<file path="src/rtl/status_display_scan.sv">
// Scans the packed FSM status, floor code and timer onto a 4-digit multiplexed seven-segment display.
// Latency: inputs pass 2 sync flops and land in the shadow at the next frame wrap; pins update 1 cycle after index/shadow change.
// Backpressure: none; the scan free-runs, and a status held for less than a frame can be missed.
module status_display_scan #(
    parameter int REFRESH_CNT  = 50000,
    parameter int BLINK_FRAMES = 64
) (
    input  logic       clk,
    input  logic       reset,
    input  logic [7:0] status_in,
    input  logic [1:0] level_in,
    input  logic [3:0] clock_in,
    output logic [3:0] an,
    output logic [6:0] seg,
    output logic       dp,
    output logic       frame_tick
);

    localparam int RW = (REFRESH_CNT > 2) ? $clog2(REFRESH_CNT) : 1;
    localparam int BW = (BLINK_FRAMES > 2) ? $clog2(BLINK_FRAMES) : 1;
    localparam logic [RW-1:0] REFRESH_LAST = RW'(REFRESH_CNT - 1);
    localparam logic [BW-1:0] BLINK_LAST   = BW'(BLINK_FRAMES - 1);
    localparam logic [6:0]    SEG_BLANK    = 7'h7F;
    localparam logic [6:0]    SEG_E        = 7'h06;
    localparam logic [6:0]    SEG_U        = 7'h41;
    localparam logic [6:0]    SEG_D        = 7'h21;

    logic [7:0]    status_s1, status_s2, status_sh;
    logic [1:0]    level_s1, level_s2, level_sh;
    logic [3:0]    clock_s1, clock_s2, clock_sh;
    logic [RW-1:0] refresh_cnt;
    logic [1:0]    scan_idx;
    logic [BW-1:0] frame_cnt;
    logic          blink_hidden;
    logic          refresh_done;
    logic          wrap;
    logic [3:0]    an_nxt;
    logic [6:0]    seg_nxt;
    logic          dp_nxt;
    logic          unused_level;

    // Floor code is captured with the frame but no digit shows it yet.
    assign unused_level = ^level_sh;

    function automatic logic [6:0] hex_seg(input logic [3:0] v);
        logic [6:0] s;
        case (v)
            4'h0: s = 7'h40;  4'h1: s = 7'h79;  4'h2: s = 7'h24;  4'h3: s = 7'h30;
            4'h4: s = 7'h19;  4'h5: s = 7'h12;  4'h6: s = 7'h02;  4'h7: s = 7'h78;
            4'h8: s = 7'h00;  4'h9: s = 7'h10;  4'hA: s = 7'h08;  4'hB: s = 7'h03;
            4'hC: s = 7'h46;  4'hD: s = 7'h21;  4'hE: s = 7'h06;  default: s = 7'h0E;
        endcase
        return s;
    endfunction

    assign refresh_done = (refresh_cnt == REFRESH_LAST);
    assign wrap         = refresh_done && (scan_idx == 2'd3);

    always_ff @(posedge clk or negedge reset) begin
        if (!reset) begin
            status_s1 <= '0;
            status_s2 <= '0;
            level_s1  <= '0;
            level_s2  <= '0;
            clock_s1  <= '0;
            clock_s2  <= '0;
        end else begin
            status_s1 <= status_in;
            status_s2 <= status_s1;
            level_s1  <= level_in;
            level_s2  <= level_s1;
            clock_s1  <= clock_in;
            clock_s2  <= clock_s1;
        end
    end

    // Shadow and blink phase move only at the frame wrap so a frame is never torn.
    always_ff @(posedge clk or negedge reset) begin
        if (!reset) begin
            refresh_cnt  <= '0;
            scan_idx     <= 2'd0;
            frame_tick   <= 1'b0;
            frame_cnt    <= '0;
            blink_hidden <= 1'b0;
            status_sh    <= '0;
            level_sh     <= '0;
            clock_sh     <= '0;
        end else begin
            refresh_cnt <= refresh_done ? '0 : refresh_cnt + RW'(1);
            if (refresh_done) begin
                scan_idx <= scan_idx + 2'd1;
            end
            frame_tick <= wrap;
            if (wrap) begin
                status_sh <= status_s2;
                level_sh  <= level_s2;
                clock_sh  <= clock_s2;
                if (frame_cnt == BLINK_LAST) begin
                    frame_cnt    <= '0;
                    blink_hidden <= ~blink_hidden;
                end else begin
                    frame_cnt <= frame_cnt + BW'(1);
                end
            end
        end
    end

    always_comb begin
        an_nxt  = ~(4'b0001 << scan_idx);
        seg_nxt = SEG_BLANK;
        dp_nxt  = 1'b1;
        case (scan_idx)
            2'd0: begin
                seg_nxt = hex_seg({2'b00, status_sh[4:3]} + 4'd1);
                dp_nxt  = ~status_sh[2];
            end
            2'd1: begin
                if (status_sh[7:5] == 3'd0) begin
                    seg_nxt = SEG_BLANK;
                end else if (status_sh[7:5] > 3'd4) begin
                    seg_nxt = SEG_E;
                end else begin
                    seg_nxt = hex_seg({1'b0, status_sh[7:5]});
                end
                // Blanking hides segments only; the digit stays enabled.
                if (status_sh[1] && blink_hidden) begin
                    seg_nxt = SEG_BLANK;
                end
            end
            2'd2: begin
                seg_nxt = status_sh[0] ? SEG_U : SEG_D;
            end
            default: begin
                seg_nxt = hex_seg(clock_sh);
            end
        endcase
    end

    always_ff @(posedge clk or negedge reset) begin
        if (!reset) begin
            an  <= 4'b1111;
            seg <= SEG_BLANK;
            dp  <= 1'b1;
        end else begin
            an  <= an_nxt;
            seg <= seg_nxt;
            dp  <= dp_nxt;
        end
    end

endmodule

</file>
<file path="config.mk">
export PLATFORM = ihp-sg13g2
export DESIGN_NAME = status_display_scan
export DESIGN_NICKNAME = d
export VERILOG_FILES = /design/src/rtl/status_display_scan.sv
export SDC_FILE = /design/constraint.sdc
export NUM_CORES = 1
export LEC_CHECK = 0
export BUFFER_PORTS_ARGS = -buffer_cell sg13g2_buf_2
export CORE_ASPECT_RATIO = 1.1
export CORE_MARGIN = 20
export CORE_UTILIZATION = 42
export CTS_CLUSTER_SIZE = 7
export DETAILED_ROUTE_END_ITERATION = 8
export PLACE_DENSITY = 0.64
export SLEW_MARGIN = 40
export SYNTH_ARGS = -nofsm -noshare
export SYNTH_HDL_FRONTEND = slang
export SYNTH_SLANG_ARGS = --single-unit
</file>
<file path="constraint.sdc">
create_clock -name clk -period 1.35 [get_ports clk]
set_clock_uncertainty 0.1 [all_clocks]
set_input_delay 0.2025 -clock clk [delete_from_list [all_inputs] [get_ports clk]]
set_output_delay 0.2025 -clock clk [all_outputs]
set_load 0.1 [all_outputs]
</file>
==> impl_metrics.csv, run 1 <==
group,metric,value,unit
route,drt-total-wl,7.38,mm
cells_and_area,drive_gt1_share,17.2,%
cts,clk_latency,0.33,ns
cells_and_area,area_growth,22.7,%
die,num_rows,31,
synthesis,yosysTopAreaCell,"dfrbpq_1",
timing,drv_fanout,1,
hold_path,hp-class,"input port to asynchronous set/reset pin",
pwr,p_per_area,671,nW/µm²
synthesis,yosys_warnings,1,
run,maxCapViolations,0,
cts,cts_max_level,4,
global_routing,gr-total-overflow,0,
route,avgRoutedWirePerCell,20.1,µm
worst_setup_path,critPathMaxFanout,7,
synthesis,synth_cells,261,
synthesis,syn_nets,277,
timing,fmax,0.769,GHz
synthesis,synth_cell_types,26,
route,postRouteAntennaNets,0,
cells_and_area,num_antenna_cells,0,
route,viasPerCell,5.31,
timing,finalHoldViolCount,0,
pwr,peakVddDrop,5.47,mV
pwr,leakagePower,0.419,µW
route,num_vias,1949,
timing,grt_setup_unrepaired,"true",
cells_and_area,fin_nets,370,
die,nWellTaps,0,
die,ios,29,
worst_setup_path,cp.required,1.45,ns
route,drc,0,
worst_setup_path,cp-end-kind,"flop",
timing,worstMarginPinSlew,0.222,ns
status,violations,"fanout limit",
cts,clk_pin_slew,0.03,ns
worst_setup_path,cp-start-kind,"flop",
die,core_area,12800,µm²
timing,period_minus_slack,1.30,ns
worst_setup_path,r2r_end,"frame_cnt[3]$_DFFE_PN0P_",
timing,setup_viol,0,
route,drt_iter0_drc,61,
cts,root_buffer,"buf_4",
cts,cts.sinks,74,
die,die_w,150,µm
timing,drv_slew,0,
placement,portBuffers,26,
route,firstDrtPassIters,4,
cts,cts-buffers-inserted,17,
placement,place_hpwl,5.22,mm
die,die_h,161,µm
cells_and_area,multi_input_area,1760,µm²
cells_and_area,regArea,3630,µm²
worst_setup_path,critPathKind,"flop to flop",
cts,cts_buffer_depth,2,
synthesis,ys_seq_area_share,65.1,%
die,die-area,24100,µm²
global_routing,grt_antenna_before_repair,0,
global_routing,grt_max_degree,17,
worst_setup_path,r2r_cells,6,
cells_and_area,n_fill_cell,689,
cts,cts_tree,"done",
synthesis,netlist_top_cells_area,"dfrbpq_1, mux2_1, xnor2_1",
synthesis,syn_avg_cell_area,21.3,µm²
synthesis,yosysTopAreaCellShare,65.1,%
synthesis,post_synth_instance_area,5570,µm²
worst_setup_path,reg2reg_setup_slack,0.05,ns
placement,gp_routability_congestion,0.477,
global_routing,grt_pass1_wl,11.8,mm
global_routing,grt_pass1_vias,2027,
die,initial_core_util,43.4,%
worst_setup_path,r2r-start,"refresh_cnt[0]$_DFF_PN0_",
timing,max-slew-margin-rel,91.1,%
timing,fin_crit_sh,96.4,%
synthesis,synth_seq_cells,74,
status,status,"finished with violations",
cells_and_area,layout.cells.non_filler,367,
global_routing,grt_use_total,4.51,%
cells_and_area,fin_util,53.3,%
placement,placedCellCount,320,
worst_setup_path,cp.arrival,1.40,ns
==> state kept, by name, summed over array words and instances (netlist names) <==
register      cells
an                4
blink_hidden      1
clock_s1          4
clock_s2          4
clock_sh          4
dp                1
frame_cnt         6
frame_tick        1
refresh_cnt      16
scan_idx          2
seg               7
status_s1         8
status_s2         8
status_sh         8
==> placed cells by master, fill, tap and decap left out, types with 6 or more instances in the layout <==
cell and count:
dfrbpq_1 71, buf_1 43, buf_2 34, inv_1 28
buf_8 18, o21ai_1 16, mux2_1 16, nor2_1 15
xnor2_1 14, nand2_1 13, a21oi_1 13, xor2_1 12
dlygate4sd3_1 12, nand3_1 7, nand2b_1 6, nor3_1 6
==> area by class of cell <==
class | instances | area share, %
Timing Repair Buffer | 84 | 12.1
Multi-Input combinational cell | 155 | 25.8
Clock inverter | 6 | 0.478
Inverter | 22 | 1.75
Clock buffer | 26 | 6.70
Sequential cell | 74 | 53.2
==> per-stage QoR <==
step                setup WS (ns)  hold WS (ns)  area, µm²  total power (µW)  setup TNS, ns
CTS                        0.0180        0.0299       6760              4630              0
detailed placement        -0.0323        0.0842       6060              3030        -0.0323
finish                     0.0489        0.0380       6830              4580              0
global route              -0.0322        0.0187       6830              4710         -0.360
global placement           0.0316        0.0839       6060              3030              0
floorplan                 -0.0348        0.0836       5580              2980         -0.275
==> power breakdown <==
part,switching (µW),internal [µW]
clock,579,979
sequential,4.03,2950
combinational,32.5,37.4
total,616,3970
==> Yosys cell counts <==
cell       n
xnor2_1   14
a21oi_1   13
buf_8      1
nor3_1     6
a21o_1     5
mux2_1    16
inv_1     22
a22oi_1    1
nand4_1    5
xor2_1    12
nor4_1     8
dfrbpq_1  74
nand2_1   13
nand3_1    7
nand3b_1   1
or4_1      3
buf_1      7
nor2_1    15
a221oi_1   1
nor2b_1    4
buf_4      2
o21ai_1   16
or2_1      3
nand2b_1   6
nor3_2     1
and2_1     5
==> per-layer routing <==
layer   vias to the layer above  wire length (µm)  GRT usage, %
Metal1                     1141                 -             -
Metal3                        8              3100          6.84
Metal5                        -                 0             0
Metal4                        0                15             0
Metal2                      800              4260          11.7
==> kinds of logic (layout without fill, tap and decap cells) <==
kind of cell / after synthesis / after routing / synth area share, %
buffers and inverters: 32 / 138 / 4.01
DFF: 74 / 74 / 65.1
xor gates and xnor gates: 26 / 26 / 6.78
muxes: 16 / 16 / 5.22
AOI/OAI and AO/OA: 36 / 36 / 6.32
and+or+nand+nor: 77 / 77 / 12.5
==> worst max-delay path, stage by stage, from the launching register on <==
cell,delay (ns)
dfrbpq_2,0.19
nand4_1,0.16
or4_1,0.25
buf_4,0.11
buf_2,0.10
nor4_2,0.15
xor2_1,0.13
==> repair_timing <==
item	in CTS	in global routing
setup buffers	0	3
gates resized for setup	2	8
cloned	0	0
hold buffers	12	0
endpoints found under the setup margin	3	24
pin swaps	0	5
hold endpoints to repair	12	0
==> worst max-delay path by stage <==
stage	slack [ns]	to	cells after the start	start
finish	0.05	frame_cnt[3]$_DFFE_PN0P_	6	refresh_cnt[0]$_DFF_PN0_
global route	-0.03	status_sh[1]$_DFFE_PN0P_	5	refresh_cnt[2]$_DFF_PN0_
CTS	0.02	blink_hidden$_DFFE_PN0P_	5	refresh_cnt[12]$_DFF_PN0_
detailed placement	-0.03	frame_cnt[3]$_DFFE_PN0P_	6	refresh_cnt[3]$_DFF_PN0_
global placement	0.03	frame_cnt[3]$_DFFE_PN0P_	6	refresh_cnt[3]$_DFF_PN0_
floorplan	-0.03	clock_sh[2]$_DFFE_PN0P_	7	refresh_cnt[3]$_DFF_PN0_
(Power assumes the default switching activity.)
==> run 2: changes to the inputs <==
--- a/config.mk
+++ b/config.mk
@@ -5,6 +5,7 @@
 export SDC_FILE = /design/constraint.sdc
 export NUM_CORES = 1
 export LEC_CHECK = 0
+export ABC_CLOCK_PERIOD_IN_PS = 1350
 export BUFFER_PORTS_ARGS = -buffer_cell sg13g2_buf_2
 export CORE_ASPECT_RATIO = 1.1
 export CORE_MARGIN = 20
@@ -12,6 +13,7 @@
 export CTS_CLUSTER_SIZE = 7
 export DETAILED_ROUTE_END_ITERATION = 8
 export PLACE_DENSITY = 0.64
+export RECOVER_POWER = 50
 export SLEW_MARGIN = 40
 export SYNTH_ARGS = -nofsm -noshare
 export SYNTH_HDL_FRONTEND = slang
==> impl_metrics.csv, run 2 (synthesized netlist as in run 1, its figures left out) <==
group,metric,value,unit
worst_setup_path,r2r-start,"refresh_cnt[0]$_DFF_PN0_",
status,violations,"fanout limit",
placement,portBuffers,26,
die,die_w,150,µm
global_routing,grt_use_metal4,0,%
route,drt-total-wl,7.38,mm
die,die_h,161,µm
cells_and_area,n_fill_cell,695,
cells_and_area,largest_register_ffs,16,
global_routing,grt_pass1_vias,2027,
hold_path,hp-start,"status_s1[7]$_DFF_PN0_",
cts,clk_latency,0.33,ns
global_routing,use_metal2,11.7,%
placement,gp_routability_congestion,0.477,
cells_and_area,layout_commonest_cell,"dfrbpq_1",
global_routing,grt_pass1_wl,11.8,mm
cts,root_buffer,"buf_4",
route,drt_iter0_drc,63,
hold_path,hp-class,"flop to flop",
route,num_vias,1954,
route,viasPerCell,5.32,
worst_setup_path,cp.arrival,1.40,ns
cts,cts-buffers-inserted,17,
route,avgRoutedWirePerCell,20.1,µm
hold_path,min_delay_path_depth,0,
worst_setup_path,critPathKind,"flop to flop",
route,drc,0,
worst_setup_path,cp-end-kind,"flop",
global_routing,grt_antenna_before_repair,0,
global_routing,grt.busiest_layer,"Metal2",
timing,fmax,0.769,GHz
cells_and_area,layout_common_cells,"dfrbpq_1, buf_1, buf_2",
pwr,p_per_area,673,nW/µm²
global_routing,grtUsagemetal3,6.84,%
die,ios,29,
cells_and_area,fin_nets,370,
worst_setup_path,r2r_cells,6,
die,initial_core_util,43.4,%
run,maxCapViolations,0,
die,die-area,24100,µm²
cells_and_area,drive_gt1_share,15.8,%
route,postRouteAntennaNets,0,
global_routing,grt_use_total,4.51,%
pwr,peakVddDrop,5.47,mV
timing,setup_viol,0,
timing,finalHoldViolCount,0,
die,num_rows,31,
timing,drv_fanout,1,
die,nWellTaps,0,
status,status,"finished with violations",
timing,fin_crit_sh,96.4,%
cts,cts_max_level,4,
pwr,leakagePower,0.419,µW
cts,cts_tree,"done",
cells_and_area,layout.cells.non_filler,367,
cells_and_area,fin_util,53.0,%
cells_and_area,area_growth,22.2,%
cts,clk_pin_slew,0.03,ns
placement,placedCellCount,320,
route,firstDrtPassIters,4,
worst_setup_path,reg2reg_setup_slack,0.05,ns
timing,drv_slew,0,
cells_and_area,largest-register,"refresh_cnt",
cells_and_area,num_antenna_cells,0,
worst_setup_path,cp.required,1.45,ns
hold_path,hold_end,"status_s2[7]$_DFF_PN0_",
global_routing,gr-total-overflow,0,
timing,max-slew-margin-rel,91.1,%
global_routing,grt_max_degree,17,
worst_setup_path,r2r_end,"frame_cnt[3]$_DFFE_PN0P_",
worst_setup_path,critPathMaxFanout,7,
timing,worstMarginPinSlew,0.223,ns
timing,period_minus_slack,1.30,ns
worst_setup_path,cp-start-kind,"flop",
die,core_area,12800,µm²
timing,grt_setup_unrepaired,"true",
cts,cts.sinks,74,
placement,place_hpwl,5.22,mm
cts,cts_buffer_depth,2,
## run 2: cell types whose count changed in the layout (fill, tap and decap cells not counted)
cell   change
buf_1      +5
buf_2      -3
buf_4      -1
buf_8      -1
## run 2: timing repair
item,4_1_cts,5_1_grt
cloned,0,0
pin swaps,0,5
hold buffers,12,0
hold endpoints to repair,12,0
setup endpoints to repair,3,24
resized for setup,2,8
setup buffers,0,3
## run 2: routing by layer
layer	up-vias	wire, µm
Metal5	-	0
Metal4	0	15
Metal3	8	3110
Metal2	805	4250
Metal1	1141	-
## run 2: cell type report
cell class / count / area [µm²] / share of cell area (%)
clock inverters: 6 / 32.7 / 0.480
flip-flops and latches: 74 / 3630 / 53.4
inverters: 22 / 120 / 1.76
multi-input cells: 155 / 1760 / 25.9
repair buffers: 84 / 798 / 11.7
clock buffers: 26 / 457 / 6.72
## run 2: worst max path at each step
| stage | startpoint | end | slack [ns] | depth (start not counted) |
|---|---|---|---|---|
| final | refresh_cnt[0]$_DFF_PN0_ | frame_cnt[3]$_DFFE_PN0P_ | 0.05 | 6 |
| after global routing | refresh_cnt[2]$_DFF_PN0_ | status_sh[1]$_DFFE_PN0P_ | -0.03 | 5 |
| after CTS | refresh_cnt[12]$_DFF_PN0_ | blink_hidden$_DFFE_PN0P_ | 0.02 | 5 |
| after detailed placement | refresh_cnt[3]$_DFF_PN0_ | frame_cnt[3]$_DFFE_PN0P_ | -0.03 | 6 |
| after global placement | refresh_cnt[3]$_DFF_PN0_ | frame_cnt[3]$_DFFE_PN0P_ | 0.03 | 6 |
| after floorplan | refresh_cnt[3]$_DFF_PN0_ | clock_sh[2]$_DFFE_PN0P_ | -0.03 | 7 |
## run 2: through the flow
stage	worst slack [ns]	instance area, µm²	hold slack, ns	total power [µW]	TNS (ns)
2_1_floorplan	-0.0348	5580	0.0836	2980	-0.275
3_3_place_gp	0.0316	6060	0.0839	3030	0
3_5_place_dp	-0.0323	6060	0.0842	3030	-0.0323
4_1_cts	0.0180	6760	0.0299	4630	0
5_1_grt	-0.0322	6800	0.0919	4710	-0.360
6_report	0.0488	6800	0.0919	4580	0
## run 2: power breakdown
group | internal, µW | switching (µW)
registers | 2950 | 4.04
logic | 33.1 | 32.1
clock network | 979 | 579
total | 3960 | 615
## run 2: critical path, cell delays in order, from the launching register on
cell and delay, ns:
dfrbpq_2 0.19, nand4_1 0.16, or4_1 0.25, buf_4 0.11, buf_2 0.10, nor4_2 0.15, xor2_1 0.13
